File: src/rtl/lsu_axi_wr_ctrl.sv
// lsu_axi_wr_ctrl
// AXI4 write-channel slave that sequences LSU stores into a small bank of
// user-area output registers (GPIO data, GPIO output enable, LA output word).
// Transactions are handled one at a time: AW -> W beats -> B.
//
// Ports:
//   clk, rst_l            core clock, asynchronous active-low reset
//   aw*                   write address channel (awvalid/awready/awid/awaddr/awlen)
//   w*                    write data channel (wvalid/wready/wdata/wstrb/wlast)
//   b*                    write response channel (bvalid/bready/bresp/bid)
//   gpio_out              GPIO output data register
//   gpio_oeb              inverted GPIO output-enable register (1 = input)
//   la_out                logic-analyser output register
//   wr_cnt                committed OKAY write counter (only with LSU_WR_CNT_EN)
//
// Optional feature macro: LSU_WR_CNT_EN adds the wr_cnt port and counter.
//
// Register map (offset from BASE_ADDR, bits [4:0]):
//   0x00 GPIO_OUT, 0x08 GPIO_OE, 0x10 LA_OUT; awaddr[2] selects the
//   upper 32-bit lane of the 64-bit data bus.

module lsu_axi_wr_ctrl #(
    parameter int                ID_W      = 3,
    parameter int                ADDR_W    = 32,
    parameter logic [ADDR_W-1:0] BASE_ADDR = 32'hD000_0000,
    parameter int                IO_BITS   = 28
) (
    input  logic                clk,
    input  logic                rst_l,
    input  logic                awvalid,
    output logic                awready,
    input  logic [ID_W-1:0]     awid,
    input  logic [ADDR_W-1:0]   awaddr,
    input  logic [7:0]          awlen,
    input  logic                wvalid,
    output logic                wready,
    input  logic [63:0]         wdata,
    input  logic [7:0]          wstrb,
    input  logic                wlast,
    output logic                bvalid,
    input  logic                bready,
    output logic [1:0]          bresp,
    output logic [ID_W-1:0]     bid,
    output logic [IO_BITS-1:0]  gpio_out,
    output logic [IO_BITS-1:0]  gpio_oeb,
    output logic [31:0]         la_out
`ifdef LSU_WR_CNT_EN
    ,
    output logic [15:0]         wr_cnt
`endif
);

    typedef enum logic [1:0] {IDLE, DATA, RESP} state_t;

    state_t              state_q, state_d;
    logic [ID_W-1:0]     id_q;
    logic [ADDR_W-1:2]   addr_q;
    logic                len_nz_q;
    logic                first_q;
    logic [1:0]          bresp_q;
    logic [ID_W-1:0]     bid_q;
    logic [IO_BITS-1:0]  gpio_q;
    logic [IO_BITS-1:0]  oe_q;
    logic [31:0]         la_q;

    logic                aw_hs;
    logic                w_hs;
    logic                mapped;
    logic                commit;
    logic [31:0]         sel_data;
    logic [3:0]          sel_strb;
    logic [31:0]         gpio_ext, oe_ext;
    logic [31:0]         gpio_new, oe_new, la_new;

    // Byte address bits [1:0] carry no meaning on a 64-bit lane-select bus.
    logic                unused_addr_bits;
    assign unused_addr_bits = ^awaddr[1:0];

    function automatic logic [31:0] merge_bytes(input logic [31:0] old_val,
                                                input logic [31:0] new_val,
                                                input logic [3:0]  strb);
        logic [31:0] res;
        res = old_val;
        for (int k = 0; k < 4; k++) begin
            if (strb[k]) res[8*k +: 8] = new_val[8*k +: 8];
        end
        return res;
    endfunction

    assign aw_hs = awvalid && (state_q == IDLE);
    assign w_hs  = wvalid && (state_q == DATA);

    // Decode and commit qualification use the address captured at AW time.
    assign mapped = (addr_q[ADDR_W-1:5] == BASE_ADDR[ADDR_W-1:5]) && (addr_q[4:3] != 2'b11);
    assign commit = w_hs && first_q && !len_nz_q && mapped;

    // Lane select and byte merge against the current register contents.
    always_comb begin
        sel_data = addr_q[2] ? wdata[63:32] : wdata[31:0];
        sel_strb = addr_q[2] ? wstrb[7:4]   : wstrb[3:0];
        gpio_ext = '0;
        oe_ext   = '0;
        gpio_ext[IO_BITS-1:0] = gpio_q;
        oe_ext[IO_BITS-1:0]   = oe_q;
        gpio_new = merge_bytes(gpio_ext, sel_data, sel_strb);
        oe_new   = merge_bytes(oe_ext, sel_data, sel_strb);
        la_new   = merge_bytes(la_q, sel_data, sel_strb);
    end

    // State register plus the captured AW fields and registered B fields.
    always_ff @(posedge clk or negedge rst_l) begin
        if (!rst_l) begin
            state_q  <= IDLE;
            id_q     <= '0;
            addr_q   <= '0;
            len_nz_q <= 1'b0;
            first_q  <= 1'b0;
            bresp_q  <= 2'b00;
            bid_q    <= '0;
        end else begin
            state_q <= state_d;
            if (aw_hs) begin
                id_q     <= awid;
                addr_q   <= awaddr[ADDR_W-1:2];
                len_nz_q <= (awlen != 8'd0);
                first_q  <= 1'b1;
            end
            if (w_hs) begin
                first_q <= 1'b0;
                if (wlast) begin
                    bresp_q <= (len_nz_q || !mapped) ? 2'b10 : 2'b00;
                    bid_q   <= id_q;
                end
            end
        end
    end

    // Next-state logic: bursts are drained until wlast before responding.
    always_comb begin
        state_d = state_q;
        case (state_q)
            IDLE:    if (awvalid)          state_d = DATA;
            DATA:    if (wvalid && wlast)  state_d = RESP;
            RESP:    if (bready)           state_d = IDLE;
            default:                       state_d = IDLE;
        endcase
    end

    // Handshake outputs are pure functions of the registered state.
    always_comb begin
        awready = (state_q == IDLE);
        wready  = (state_q == DATA);
        bvalid  = (state_q == RESP);
    end

    assign bresp = bresp_q;
    assign bid   = bid_q;

    // Output register bank; OE is stored true-sense and inverted on output.
    always_ff @(posedge clk or negedge rst_l) begin
        if (!rst_l) begin
            gpio_q <= '0;
            oe_q   <= '0;
            la_q   <= '0;
        end else if (commit) begin
            case (addr_q[4:3])
                2'b00:   gpio_q <= gpio_new[IO_BITS-1:0];
                2'b01:   oe_q   <= oe_new[IO_BITS-1:0];
                2'b10:   la_q   <= la_new;
                default: ;
            endcase
        end
    end

    assign gpio_out = gpio_q;
    assign gpio_oeb = ~oe_q;
    assign la_out   = la_q;

`ifdef LSU_WR_CNT_EN
    // Zero-strobe commits leave the registers untouched, so they are not counted.
    always_ff @(posedge clk or negedge rst_l) begin
        if (!rst_l) begin
            wr_cnt <= '0;
        end else if (commit && (sel_strb != 4'd0) && (wr_cnt != 16'hFFFF)) begin
            wr_cnt <= wr_cnt + 16'd1;
        end
    end
`endif

endmodule

File: config.mk
export PLATFORM = asap7
export DESIGN_NAME = lsu_axi_wr_ctrl
export DESIGN_NICKNAME = d
export VERILOG_FILES = /design/src/rtl/lsu_axi_wr_ctrl.sv
export SDC_FILE = /design/constraint.sdc
export NUM_CORES = 1
export LEC_CHECK = 0
export BUFFER_PORTS_ARGS = -buffer_cell BUFx2_ASAP7_75t_R
export CAP_MARGIN = 20
export CORE_ASPECT_RATIO = 1.1
export CORE_MARGIN = 1
export CORE_UTILIZATION = 44
export CORNER = TC
export DETAILED_ROUTE_END_ITERATION = 16
export PLACE_DENSITY_LB_ADDON = 0.25
export SYNTH_ARGS = -nofsm -noshare
export SYNTH_HDL_FRONTEND = slang
export SYNTH_SLANG_ARGS = --single-unit
File: constraint.sdc
# times in ps, capacitances in fF
create_clock -name clk -period 360 [get_ports clk]
set_input_delay 18 -clock clk [delete_from_list [all_inputs] [get_ports clk]]
set_output_delay 18 -clock clk [all_outputs]
set_load 5 [all_outputs]
## After elaboration in Yosys (flattened, before gate mapping)

Index checks and enable logic that the tools add are counted.
W data, S select, Z words.

| operators by class | value |
|---|---|
| equal/unequal tests | 9 |
| reduce and logical (&&, ||, !) cells | 28 |
| muxes and demuxes | 9 |
| bitwise logic cells | 1 |

Operators by type and width:

| kind | count |
|---|---|
| $reduce_and A3 Y1 | 13 |
| $mux W32 | 1 |
| $not A28 Y28 | 1 |
| $eq A27 B27 Y1 const B | 1 |
| $mux W2 | 4 |
| $reduce_bool A8 Y1 | 1 |
| $logic_and A1 B1 Y1 | 7 |
| $pmux W2 S3 | 1 |
| $eq A2 B1 Y1 const B | 2 |
| $eq A2 B2 Y1 const B | 2 |
| $logic_not A2 Y1 | 2 |
| $mux W4 | 1 |
| $ne A2 B1 Y1 const B | 2 |
| $ne A2 B2 Y1 const B | 2 |
| $logic_not A1 Y1 | 2 |
| $mux W1 | 2 |
| $reduce_and A2 Y1 | 1 |
| $reduce_bool A2 Y1 | 1 |
| $logic_or A1 B1 Y1 | 1 |

| word-level totals | value |
|---|---|
| bits of input ports | 121 |
| output and inout bits | 96 |
| bits in registers | 130 |

## Logic depth before layout (Yosys ltp)

Gate-level depths: netlist of the first run.

| depth | value |
|---|---|
| depth after elaboration | 6 |
| mapped depth | 7 |
| mapped depth without buffers | 5 |

## Worst setup path before layout of the first run

OpenSTA, ideal clock, no wires.

| timing path | value |
|---|---|
| kind | register -> register |
| start | register state_q[0] |
| end | register oe_q[0] |
| clock period less this slack | 293.5 ps |
| setup time | 27.8 ps |
| arrival | 265.6 ps |
| stages on the path, launching flop included | 7 |
| required time | 332.2 ps |
| setup slack | 66.5 ps |
| cells stage by stage | DFFASRHQNx1 > INVx1 > AND4x1 > NAND2x1 > OR4x2 > BUFx2 > AOI21x1 |

| on the way | value |
|---|---|
| word-level cells in the longest chain between the ends | 6 |

RTL lines:

| item | line | text |
|---|---|---|
| start, declared | 55 | `state_t state_q, state_d;` |
| start signal, assigned | 121 | `state_q <= state_d;` |
| $eq A2 B1 Y1 | 91 | `assign w_hs = wvalid && (state_q == DATA);` |
| $logic_and A1 B1 Y1 | 91 |  |
| $logic_and A1 B1 Y1 (3 in series) | 95 | `assign commit = w_hs && first_q && !len_nz_q && mapped;` |
| $reduce_and A3 Y1 (no source line) | - |  |
| end signal, assigned | 168 | `2'b01: oe_q <= oe_new[IO_BITS-1:0];` |
| end, declared | 63 | `logic [IO_BITS-1:0] oe_q;` |

Every way passes these cells.
A chain may end at the register's enable or synchronous reset.

## Worst setup path in the final report of the first run

| timing path | value |
|---|---|
| start | register addr_q[14] in the netlist's numbering |
| end | register gpio_q[22] (netlist: gpio_out[22]) |

| on the way | value |
|---|---|
| word-level cells in the longest chain between the ends | 4 |

RTL lines:

| item | line | text |
|---|---|---|
| start, declared | 57 | `logic [ADDR_W-1:2] addr_q;` |
| start signal, assigned | 124 | `addr_q <= awaddr[ADDR_W-1:2];` |
| $eq A27 B27 Y1 | 94 | `assign mapped = (addr_q[ADDR_W-1:5] == BASE_ADDR[ADDR_W-1:5]) && (addr_q[4:3] != 2'b11);` |
| $logic_and A1 B1 Y1 | 94 |  |
| $logic_and A1 B1 Y1 | 95 |  |
| $reduce_and A3 Y1 (no source line) | - |  |
| end signal, assigned | 167 | `2'b00: gpio_q <= gpio_new[IO_BITS-1:0];` |
| end, declared | 62 | `logic [IO_BITS-1:0] gpio_q;` |

Every way passes these cells.

==> metrics.yaml, run 1 <==
run_status:
  status: "finished clean"
floorplan:
  start_util_pct: 44.8
  ios: 217
  rows: 56
  die_y_um: 17.3
  die_w_um: 15.9
  coreArea_sq_um: 210
  die_area_sq_um: 276
critical_path:
  crit_path_top_delay_cell: "DFFASRHQNx1"
  cp_max_fo: 60
  regToRegSetupSlack_ps: 35
  reg2reg_from: "addr_q[14]$_DFFE_PN0P_"
  critPathTopFamily: "simple AND/OR/NAND/NOR gates"
  worst-path-stages: 6
  worstSetupEndpoint: "gpio_out[22]$_DFFE_PN0P_"
  crit_chain: "AND4x1 > AND5x2 > AND5x2 > BUFx6f > AO21x1 > OA21x2"
  r2r_end: "gpio_out[22]$_DFFE_PN0P_"
  worst_path_largest_cell_delay_ps: 62
  startpoint: "addr_q[14]$_DFFE_PN0P_"
  worstRegToRegCells: 6
  cp_data_required_time_ps: 423
  worst-endpoint-arrival_ps: 388
  start_kind: "register"
  endpoint_kind: "register"
  crit_top_cell: "AND5x2"
  crit_type: "reg2reg"
  crit_buf_inv: 1
power_and_ir_drop:
  combinationalPowerShare_pct: 37.8
  switching_power_uw: 491
  clkPwrFrac_pct: 30.7
  power.density_nw_per_um2: 10400
  p_leak_uw: 0.111
  max-vdd-ir-drop_mv: 4.04
  p_int_uw: 935
  sw_frac_of_total_pct: 34.5
  power.total_uw: 1430
  p_seq_share_pct: 31.6
clock_tree:
  clkTransAtPathRegs_ps: 17
  clock_latency_ps: 84
  cts_buffers: 17
  cts_resized: 0
  cts_sinks: 129
  h-tree-depth: 4
  cts_setup_buffers: 0
  clk_path_buf_depth: 2
  cts_root_buf: "BUFx4"
  cts_tree: "built"
timing:
  setup-tns-final_ps: 0
  setup_ws_ps: 35.0
  fin_crit_ps: 325
  fmax_mhz: 3080
  fin_skew_ps: 5.95
  finalCritPeriodShare_pct: 90.3
  finalHoldViolCount: 0
  rsz0062_at_grt: "false"
  tightest_slew_ps: 193
  max_slew_margin_pct: 39.7
  drv_slew: 0
  setup-violations-final: 0
placement:
  placed_area_sq_um: 117
  hpwl_um: 1710
  gp_congestion: 0.566
  place_ws_ps: 51.0
  io_buffer_count: 213
synthesis:
  synth_comb_area_leader: "compound AO/OA/AOI/OAI gates"
  synthesis.area_sq_um: 94.1
  ys_async_sr_fraction_pct: 100
  ys_warn_count: 1
  synthDistinctLibCells: 26
  synthSimpleGateAreaFrac_pct: 17.0
  synth_xor_xnor_area_share_pct: 0
  avgSynthCellArea_sq_um: 0.142
  ys_seq_area_share_pct: 52.0
  dominantRegCellSynth: "DFFASRHQNx1"
  synth_compound_area_share_pct: 23.1
  synth_seq_cells: 129
  synth_fa_ha_area_share_pct: 0
  synth_cells: 663
finish:
  final_area_sq_um: 137
  antenna_cells: 0
  area_delta_synth_final_pct: 45.9
  drive_gt1_share_pct: 48.5
  finalNetCount: 1327
detailed_routing:
  vias_per_cell: 6.25
  drt_first_pass_iters: 4
  drt_iter0_markers: 166
  detailroute.via_count: 8317
  ant_nets: 0
  drc: 0
  post_drt_wl_per_cell_um: 1.92
  wirelength_um: 2550
global_route:
  grt_max_degree: 61
  grt_usage_pct: 11.4
  grt_pass1_vias: 7929
  grt_overflow: 0
  grt_pass1_wl_um: 3970
job:
  cap_violations: 0
hold_path:
  hold_path_class: "in2async"
-- cells by family after synthesis --
group,after synthesis
AO/OA/AOI/OAI,227
AND/OR/NAND/NOR,162
buffers and inverters,143
flip-flops,129
other,2
-- per-layer routing --
layer	track usage [%]	wire [um]	vias up
M7	0	0	-
M3	23.8	1280	572
M5	4.13	128	0
M6	0	0	0
M1	-	-	3184
M4	3.74	279	139
M2	24.3	863	4422
-- flip-flops by register name, summed over array words and instances (netlist names) --
name / count
first_q: 1
state_q: 2
bresp: 1
id_q: 3
bid: 3
la_out: 32
len_nz_q: 1
addr_q: 30
gpio_out: 28
oe_q: 28
-- cell usage after synthesis (5+ instances only) --
library cell	n	area, sq um
AND4x1	35	3.57
NAND2x1	9	0.787
OR4x1	8	0.816
INVx1	109	4.77
AO21x1	131	11.5
AND3x1	8	0.700
AND2x2	40	3.50
OA21x2	66	6.74
OR3x1	5	0.437
AOI21x1	29	3.38
OR4x2	6	0.700
AND4x2	8	0.933
DFFASRHQNx1	129	48.9
BUFx2	30	2.19
NOR2x1	33	2.89
-- final cells by class --
| type | count | area, sq um |
|---|---|---|
| Clock buffer | 22 | 4.26 |
| Clock inverter | 10 | 0.875 |
| Fill cell | 1110 | 72.5 |
| Inverter | 109 | 4.77 |
| Multi-Input combinational cell | 389 | 37.7 |
| Sequential cell | 129 | 48.9 |
| Tap cell | 112 | 3.27 |
| Tie cell | 130 | 5.69 |
| Timing Repair Buffer | 430 | 31.8 |
-- cell usage in the layout (no fill, tap or decap) --
| cell | n |
|---|---|
| AND4x2 | 8 |
| BUFx10 | 21 |
| AND5x1 | 1 |
| INVx5 | 3 |
| BUFx2 | 418 |
| TIEHIx1 | 129 |
| NAND2x2 | 1 |
| AOI21x1 | 29 |
| OA21x2 | 66 |
| INVx1 | 109 |
| AND4x1 | 35 |
| OR5x1 | 1 |
| BUFx4 | 1 |
| AO21x1 | 131 |
| OR3x1 | 5 |
| OR4x2 | 6 |
| OR4x1 | 8 |
| TIELOx1 | 1 |
| BUFx3 | 9 |
| OA211x2 | 1 |
| INVx3 | 3 |
| AND2x4 | 1 |
| NOR2x1 | 33 |
| AND3x1 | 8 |
| NAND2x1 | 9 |
| AND5x2 | 3 |
| BUFx6f | 3 |
| DFFASRHQNx1 | 129 |
| INVx4 | 4 |
| OR3x2 | 3 |
| AND2x2 | 40 |
-- how the worst min path moves through the flow --
stage,slack [ps],cells past startpoint,start,to
floorplan,-3,0,rst_l,addr_q[10]$_DFFE_PN0P_
CTS,0.1,4,wdata[6],la_out[6]$_DFFE_PN0P_
global placement,43,2,awaddr[18],addr_q[18]$_DFFE_PN0P_
detailed placement,43,2,awaddr[18],addr_q[18]$_DFFE_PN0P_
global route,0.05,5,awaddr[23],addr_q[23]$_DFFE_PN0P_
finish,3,5,rst_l,gpio_out[19]$_DFFE_PN0P_
-- through the flow --
stage	hold WS [ps]	std cells	util (%)
2_1_floorplan	-3.16	791	-
3_3_place_gp	42.5	1094	55.9
5_1_grt	0.0468	1331	65.4
4_1_cts	0.107	1320	65.1
6_report	2.58	1331	65.4
3_5_place_dp	42.7	1094	55.9
-- power groups by stage --
stage / registers (uW) / clock network, uW / logic, uW
2_1_floorplan: 452 / 0 / 326
3_3_place_gp: 456 / 0 / 403
3_5_place_dp: 457 / 0 / 404
4_1_cts: 450 / 443 / 526
5_1_grt: 454 / 458 / 564
6_report: 450 / 438 / 538
-- worst min-delay path: stages --
cell	delay (ps)
BUFx2	13
BUFx2	15
BUFx2	16
BUFx3	21
BUFx6f	29
-- repair_timing --
item,4_1_cts,5_1_grt
endpoints found under the setup margin,0,0
hold buffers,194,11
hold endpoints to repair,145,9
No activity file was read; power rests on OpenSTA's default activity.
==> run 2: changes to the inputs <==
- ABC_AREA: default -> 1
- CORE_UTILIZATION: 44 -> 55
==> run 2 against run 1 <==
Non-clock buffer count shrank 30. Setup slack got worse by 14 ps. Clock power decreased by 4%. Synthesized cell count up 13%. Hold slack improved by 1.9 ps. Critical path type unchanged. Largest cell class is now multi-input gates.
==> metrics.yaml, run 2 <==
global_route:
  grt_overflow: 0
  grt_usage_pct: 12.8
  grt_pass1_wl_um: 4240
  grt_pass1_vias: 8545
  grt_max_degree: 67
finish:
  final_cells: 1372
  layout_common_cells: "BUFx2, DFFASRHQNx1, TIEHIx1"
  area_delta_synth_final_pct: 36.5
  largest_reg_flops: 32
  drive_gt1_share_pct: 38.7
  layout_commonest_cell: "BUFx2"
  antenna_cells: 0
  final_util_pct: 76.1
  finalNetCount: 1372
  final_area_sq_um: 149
critical_path:
  cp_max_fo: 24
  start_kind: "register"
  worst-endpoint-arrival_ps: 402
  cp_data_required_time_ps: 423
  worstRegToRegCells: 8
  endpoint_kind: "register"
  crit_type: "reg2reg"
clock_tree:
  clock_latency_ps: 85
  cts_tree: "built"
  clkTransAtPathRegs_ps: 16
  cts_hold_repair.buffers: 159
  cts_buffers: 17
  h-tree-depth: 4
  cts_sinks: 129
  clk_path_buf_depth: 2
  cts_root_buf: "BUFx4"
  cts_setup_buffers: 0
detailed_routing:
  wirelength_um: 2660
  drt_iter0_markers: 205
  detailroute.via_count: 8698
  ant_nets: 0
  drc: 0
  drt_first_pass_iters: 4
  vias_per_cell: 6.34
  post_drt_wl_per_cell_um: 1.94
synthesis:
  ys_top_cells_by_count: "DFFASRHQNx1, INVx1, NAND2x1"
  synth_cells: 751
  synthesis.area_sq_um: 109
  synth_most_common_cell: "DFFASRHQNx1"
  synthDistinctLibCells: 22
  dominantRegCellSynth: "DFFASRHQNx1"
  synth.top_cell.area_share_pct: 44.9
  avgSynthCellArea_sq_um: 0.145
  ys_async_sr_fraction_pct: 100
  synth_seq_cells: 129
  ys_seq_area_share_pct: 44.9
  synth_top_area_cell: "DFFASRHQNx1"
  synth.area.top_cells: "DFFASRHQNx1, NAND3x1, OAI21x1, NAND2x1, AO21x1"
  ys_warn_count: 1
run_status:
  status: "finished clean"
floorplan:
  die_w_um: 15.4
  coreArea_sq_um: 195
  start_util_pct: 55.8
  die_y_um: 16.8
  rows: 54
  ios: 217
  die_area_sq_um: 258
placement:
  placed_area_sq_um: 132
  place_ws_ps: 25.8
  gp_congestion: 0.559
  dp.cells: 1181
  io_buffer_count: 213
  hpwl_um: 1710
power_and_ir_drop:
  max-vdd-ir-drop_mv: 4.51
  p_leak_uw: 0.110
  power.density_nw_per_um2: 10900
timing:
  finalHoldViolCount: 0
  fin_crit_ps: 339
  rsz0062_at_grt: "false"
  setup-tns-final_ps: 0
  fmax_mhz: 2950
  setup_ws_ps: 21.3
  setup-violations-final: 0
  fin_skew_ps: 6.11
  max_slew_margin_pct: 51.2
  finalCritPeriodShare_pct: 94.1
  tightest_slew_ps: 156
  drv_slew: 0
hold_path:
  hold_path_class: "in2reg"
  worstHoldPathCells: 5
job:
  cap_violations: 0
-- run 2: changes by cell type after synthesis, moves of 15 or more --
| cell | previous run | this run |
|---|---|---|
| OA21x2 | 66 | 1 |
| AND4x1 | 35 | 0 |
| AO21x1 | 131 | 76 |
| NAND2x1 | 9 | 103 |
| NAND3x1 | 0 | 88 |
| AOI21x1 | 29 | 0 |
| OAI21x1 | 0 | 90 |
| NOR2x1 | 33 | 48 |
-- run 2: layer usage --
layer	vias up	routed length, um	share of wire [%]	GRT usage [%]
M1	3241	-	-	-
M2	4647	866	33	26.2
M3	660	1400	52	28.2
M4	148	287	11	4.05
M5	2	110	4.1	3.79
M6	0	0	0	0
M7	-	0	0	0
-- run 2: critical path, stage by stage (launching register included) --
cell	delay, ps
DFFASRHQNx1	65
INVx1	22
NAND2x1	19
OR4x1	65
BUFx3	39
NOR3x1	16
BUFx6f	36
NAND3x1	20
NAND2x1	17
-- run 2: through the flow --
| step | hold slack [ps] | power [uW] |
|---|---|---|
| after floorplan | -3.16 | 990 |
| after global placement | 42.5 | 1100 |
| after detailed placement | 42.8 | 1110 |
| after CTS | 2.06 | 1620 |
| after global routing | 1.71 | 1680 |
| final | 4.52 | 1630 |
-- run 2: cells by family (layout without fill, tap and decap cells) --
| family | after synthesis | count (layout) | share of synthesized area [%] |
|---|---|---|---|
| other cells | 2 | 130 | 0.0803 |
| flops | 129 | 129 | 44.9 |
| compound gates | 167 | 167 | 15.8 |
| buf+inv | 156 | 541 | 8.25 |
| simple gates | 297 | 297 | 30.9 |
-- run 2: layout make-up --
cell class / instances / area [sq um]
multi-input cells: 464 / 51.0
flip-flops and latches: 129 / 48.9
fillers: 902 / 46.6
repair buffers: 400 / 30.3
tie cells: 130 / 5.69
inverters: 109 / 4.84
clock buffers: 21 / 3.86
well taps: 108 / 3.15
clock inverters: 11 / 0.991
-- run 2: path summary, 6_finish.rpt --
path	startpoint	end	slack, ps
max in group asynchronous	rst_l	oe_q[0]$_DFFE_PN0P_	287
min in group asynchronous	rst_l	gpio_out[8]$_DFFE_PN0P_	8
hold / removal	awaddr[16]	addr_q[16]$_DFFE_PN0P_	5
hold reg to reg	gpio_out[7]$_DFFE_PN0P_	gpio_out[7]$_DFFE_PN0P_	66
setup / recovery	state_q[0]$_DFFE_PN0P_	oe_q[3]$_DFFE_PN0P_	21
setup reg to reg	state_q[0]$_DFFE_PN0P_	oe_q[3]$_DFFE_PN0P_	21
-- run 2: where the power goes --
part | total [uW] | switching (uW) | leakage (uW) | internal (uW)
Sequential | 438 | 58.2 | 0.0193 | 380
Combinational | 770 | 485 | 0.0837 | 285
Clock | 419 | 186 | 0.00682 | 233
Total | 1630 | 730 | 0.110 | 898
==> run 3: changes to the inputs <==
- clock period: 360 -> 350 ps (I/O delays scaled with it)
==> run 3 against run 2 <==
Die area did not move. First-iteration DRC count grew 2.9%. Clock skew shrank 0.62 ps. Critical path depth is 1 lower. Sequential share of layout area about the same. Global-route usage down 0.24 points. Count of clock-buffer cells in the layout rose by 4. Final cell count decreased by 0.22%. Via count shrank 2.1%. Design area increased by 0.11%. Critical endpoint is now oe_q[24]$_DFFE_PN0P_.
==> metrics.yaml, run 3 (synthesis results as in run 2) <==
run_status:
  status: "finished clean"
critical_path:
  start_kind: "register"
  worstSetupEndpoint: "oe_q[24]$_DFFE_PN0P_"
  regToRegSetupSlack_ps: 29
  reg2reg_from: "state_q[0]$_DFFE_PN0P_"
  worstRegToRegCells: 7
  r2r_end: "oe_q[24]$_DFFE_PN0P_"
  crit_type: "reg2reg"
  worst-endpoint-arrival_ps: 382
  startpoint: "state_q[0]$_DFFE_PN0P_"
  cp_data_required_time_ps: 411
  cp_max_fo: 16
  endpoint_kind: "register"
detailed_routing:
  vias_per_cell: 6.22
  post_drt_wl_per_cell_um: 1.91
  top_layer: "M5"
  detailroute.via_count: 8515
  wirelength_m2_um: 855
  wl_m3_um: 1370
  drt_first_pass_iters: 4
  drt_iter0_markers: 211
  ant_nets: 0
  wirelength_um: 2620
  drc: 0
  wl_m4_um: 269
timing:
  finalHoldViolCount: 0
  tightest_slew_ps: 156
  fmax_mhz: 3110
  setup-violations-final: 0
  drv_slew: 0
  fin_skew_ps: 5.49
  fin_crit_ps: 321
  max_slew_margin_pct: 51.2
  setup-tns-final_ps: 0
  finalCritPeriodShare_pct: 91.7
  rsz0062_at_grt: "false"
finish:
  final_area_sq_um: 149
  layout_common_cells: "BUFx2, DFFASRHQNx1, TIEHIx1"
  largest_reg_flops: 32
  area_delta_synth_final_pct: 36.6
  drive_gt1_share_pct: 38.5
  nFillCells: 939
  finalNetCount: 1370
  antenna_cells: 0
  layout_commonest_cell: "BUFx2"
clock_tree:
  cts_root_buf: "BUFx4"
  cts_tree: "built"
  clk_path_buf_depth: 2
  clkTransAtPathRegs_ps: 15
  cts_hold_repair.buffers: 158
  clock_latency_ps: 83
  cts_buffers: 17
  cts_sinks: 129
  h-tree-depth: 4
  cts_setup_buffers: 0
  cts_resized: 0
power_and_ir_drop:
  p_leak_uw: 0.110
  power.density_nw_per_um2: 11400
  max-vdd-ir-drop_mv: 5.01
placement:
  placed_area_sq_um: 132
  io_buffer_count: 213
  hpwl_um: 1690
  gp_congestion: 0.549
global_route:
  grt_pass1_wl_um: 4150
  grt_max_degree: 71
  grt_pass1_vias: 8343
  grt_overflow: 0
  grt_usage_pct: 12.6
floorplan:
  die_w_um: 15.4
  ios: 217
  die_area_sq_um: 258
  start_util_pct: 55.8
  die_y_um: 16.8
  coreArea_sq_um: 195
  rows: 54
hold_path:
  hold_path_class: "in2reg"
  worstHoldPathCells: 5
job:
  cap_violations: 0
==> run 3: cell types whose count changed in the layout (fill, tap and decap cells not counted), sizes merged <==
cell	previous run	this run
INV	120	115
BUF	421	423
==> run 3: worst min-delay path by stage <==
stage / slack [ps] / end / startpoint
2_1_floorplan: -4 / addr_q[10]$_DFFE_PN0P_ / rst_l
3_3_place_gp: 35 / state_q[1]$_DFFE_PN0P_ / rst_l
3_5_place_dp: 35 / state_q[1]$_DFFE_PN0P_ / rst_l
4_1_cts: 2 / addr_q[18]$_DFFE_PN0P_ / awaddr[18]
5_1_grt: 2 / addr_q[30]$_DFFE_PN0P_ / awaddr[30]
6_report: 6 / oe_q[18]$_DFFE_PN0P_ / wdata[18]
==> run 3: layout make-up <==
type                    count  area (sq um)  share of cell area, %
flip-flops and latches    129          48.9                   32.9
clock inverters             6         0.510                  0.343
multi-input cells         464          51.0                   34.2
clock buffers              25          4.61                   3.10
inverters                 109          4.84                   3.25
tie cells                 130          5.69                   3.82
repair buffers            398          30.2                   20.3
well taps                 108          3.15                   2.12
==> run 3: report_power, final <==
group	total, uW	internal, uW	switching [uW]	leakage (uW)
Sequential	452	391	60.1	0.0193
Combinational	790	294	495	0.0837
Clock	453	275	179	0.00736
==> run 3: critical path: stages (launching register included) <==
cell	delay, ps
DFFASRHQNx1	64
INVx1	21
NAND2x1	18
OR4x1	50
BUFx3	37
NOR3x2	59
NAND3x1	20
NAND2x1	20
==> run 3: metrics by stage <==
step,util [%],cells,hold WS (ps),worst slack [ps],total power [uW]
5_1_grt,76.2,1369,2.12,22.2,1750
4_1_cts,76.2,1368,1.93,32.0,1680
3_5_place_dp,67.7,1179,35.1,37.6,1140
3_3_place_gp,67.7,1179,34.8,38.2,1130
6_report,76.2,1369,6.05,28.9,1690
2_1_floorplan,-,879,-3.66,41.3,1020
==> run 3: per-layer routing <==
metal / track usage, % / vias up
M5: 4.22 / 0
M4: 4.12 / 143
M1: - / 3236
M2: 25.9 / 4546
M7: 0 / -
M6: 0 / 0
M3: 27.1 / 590
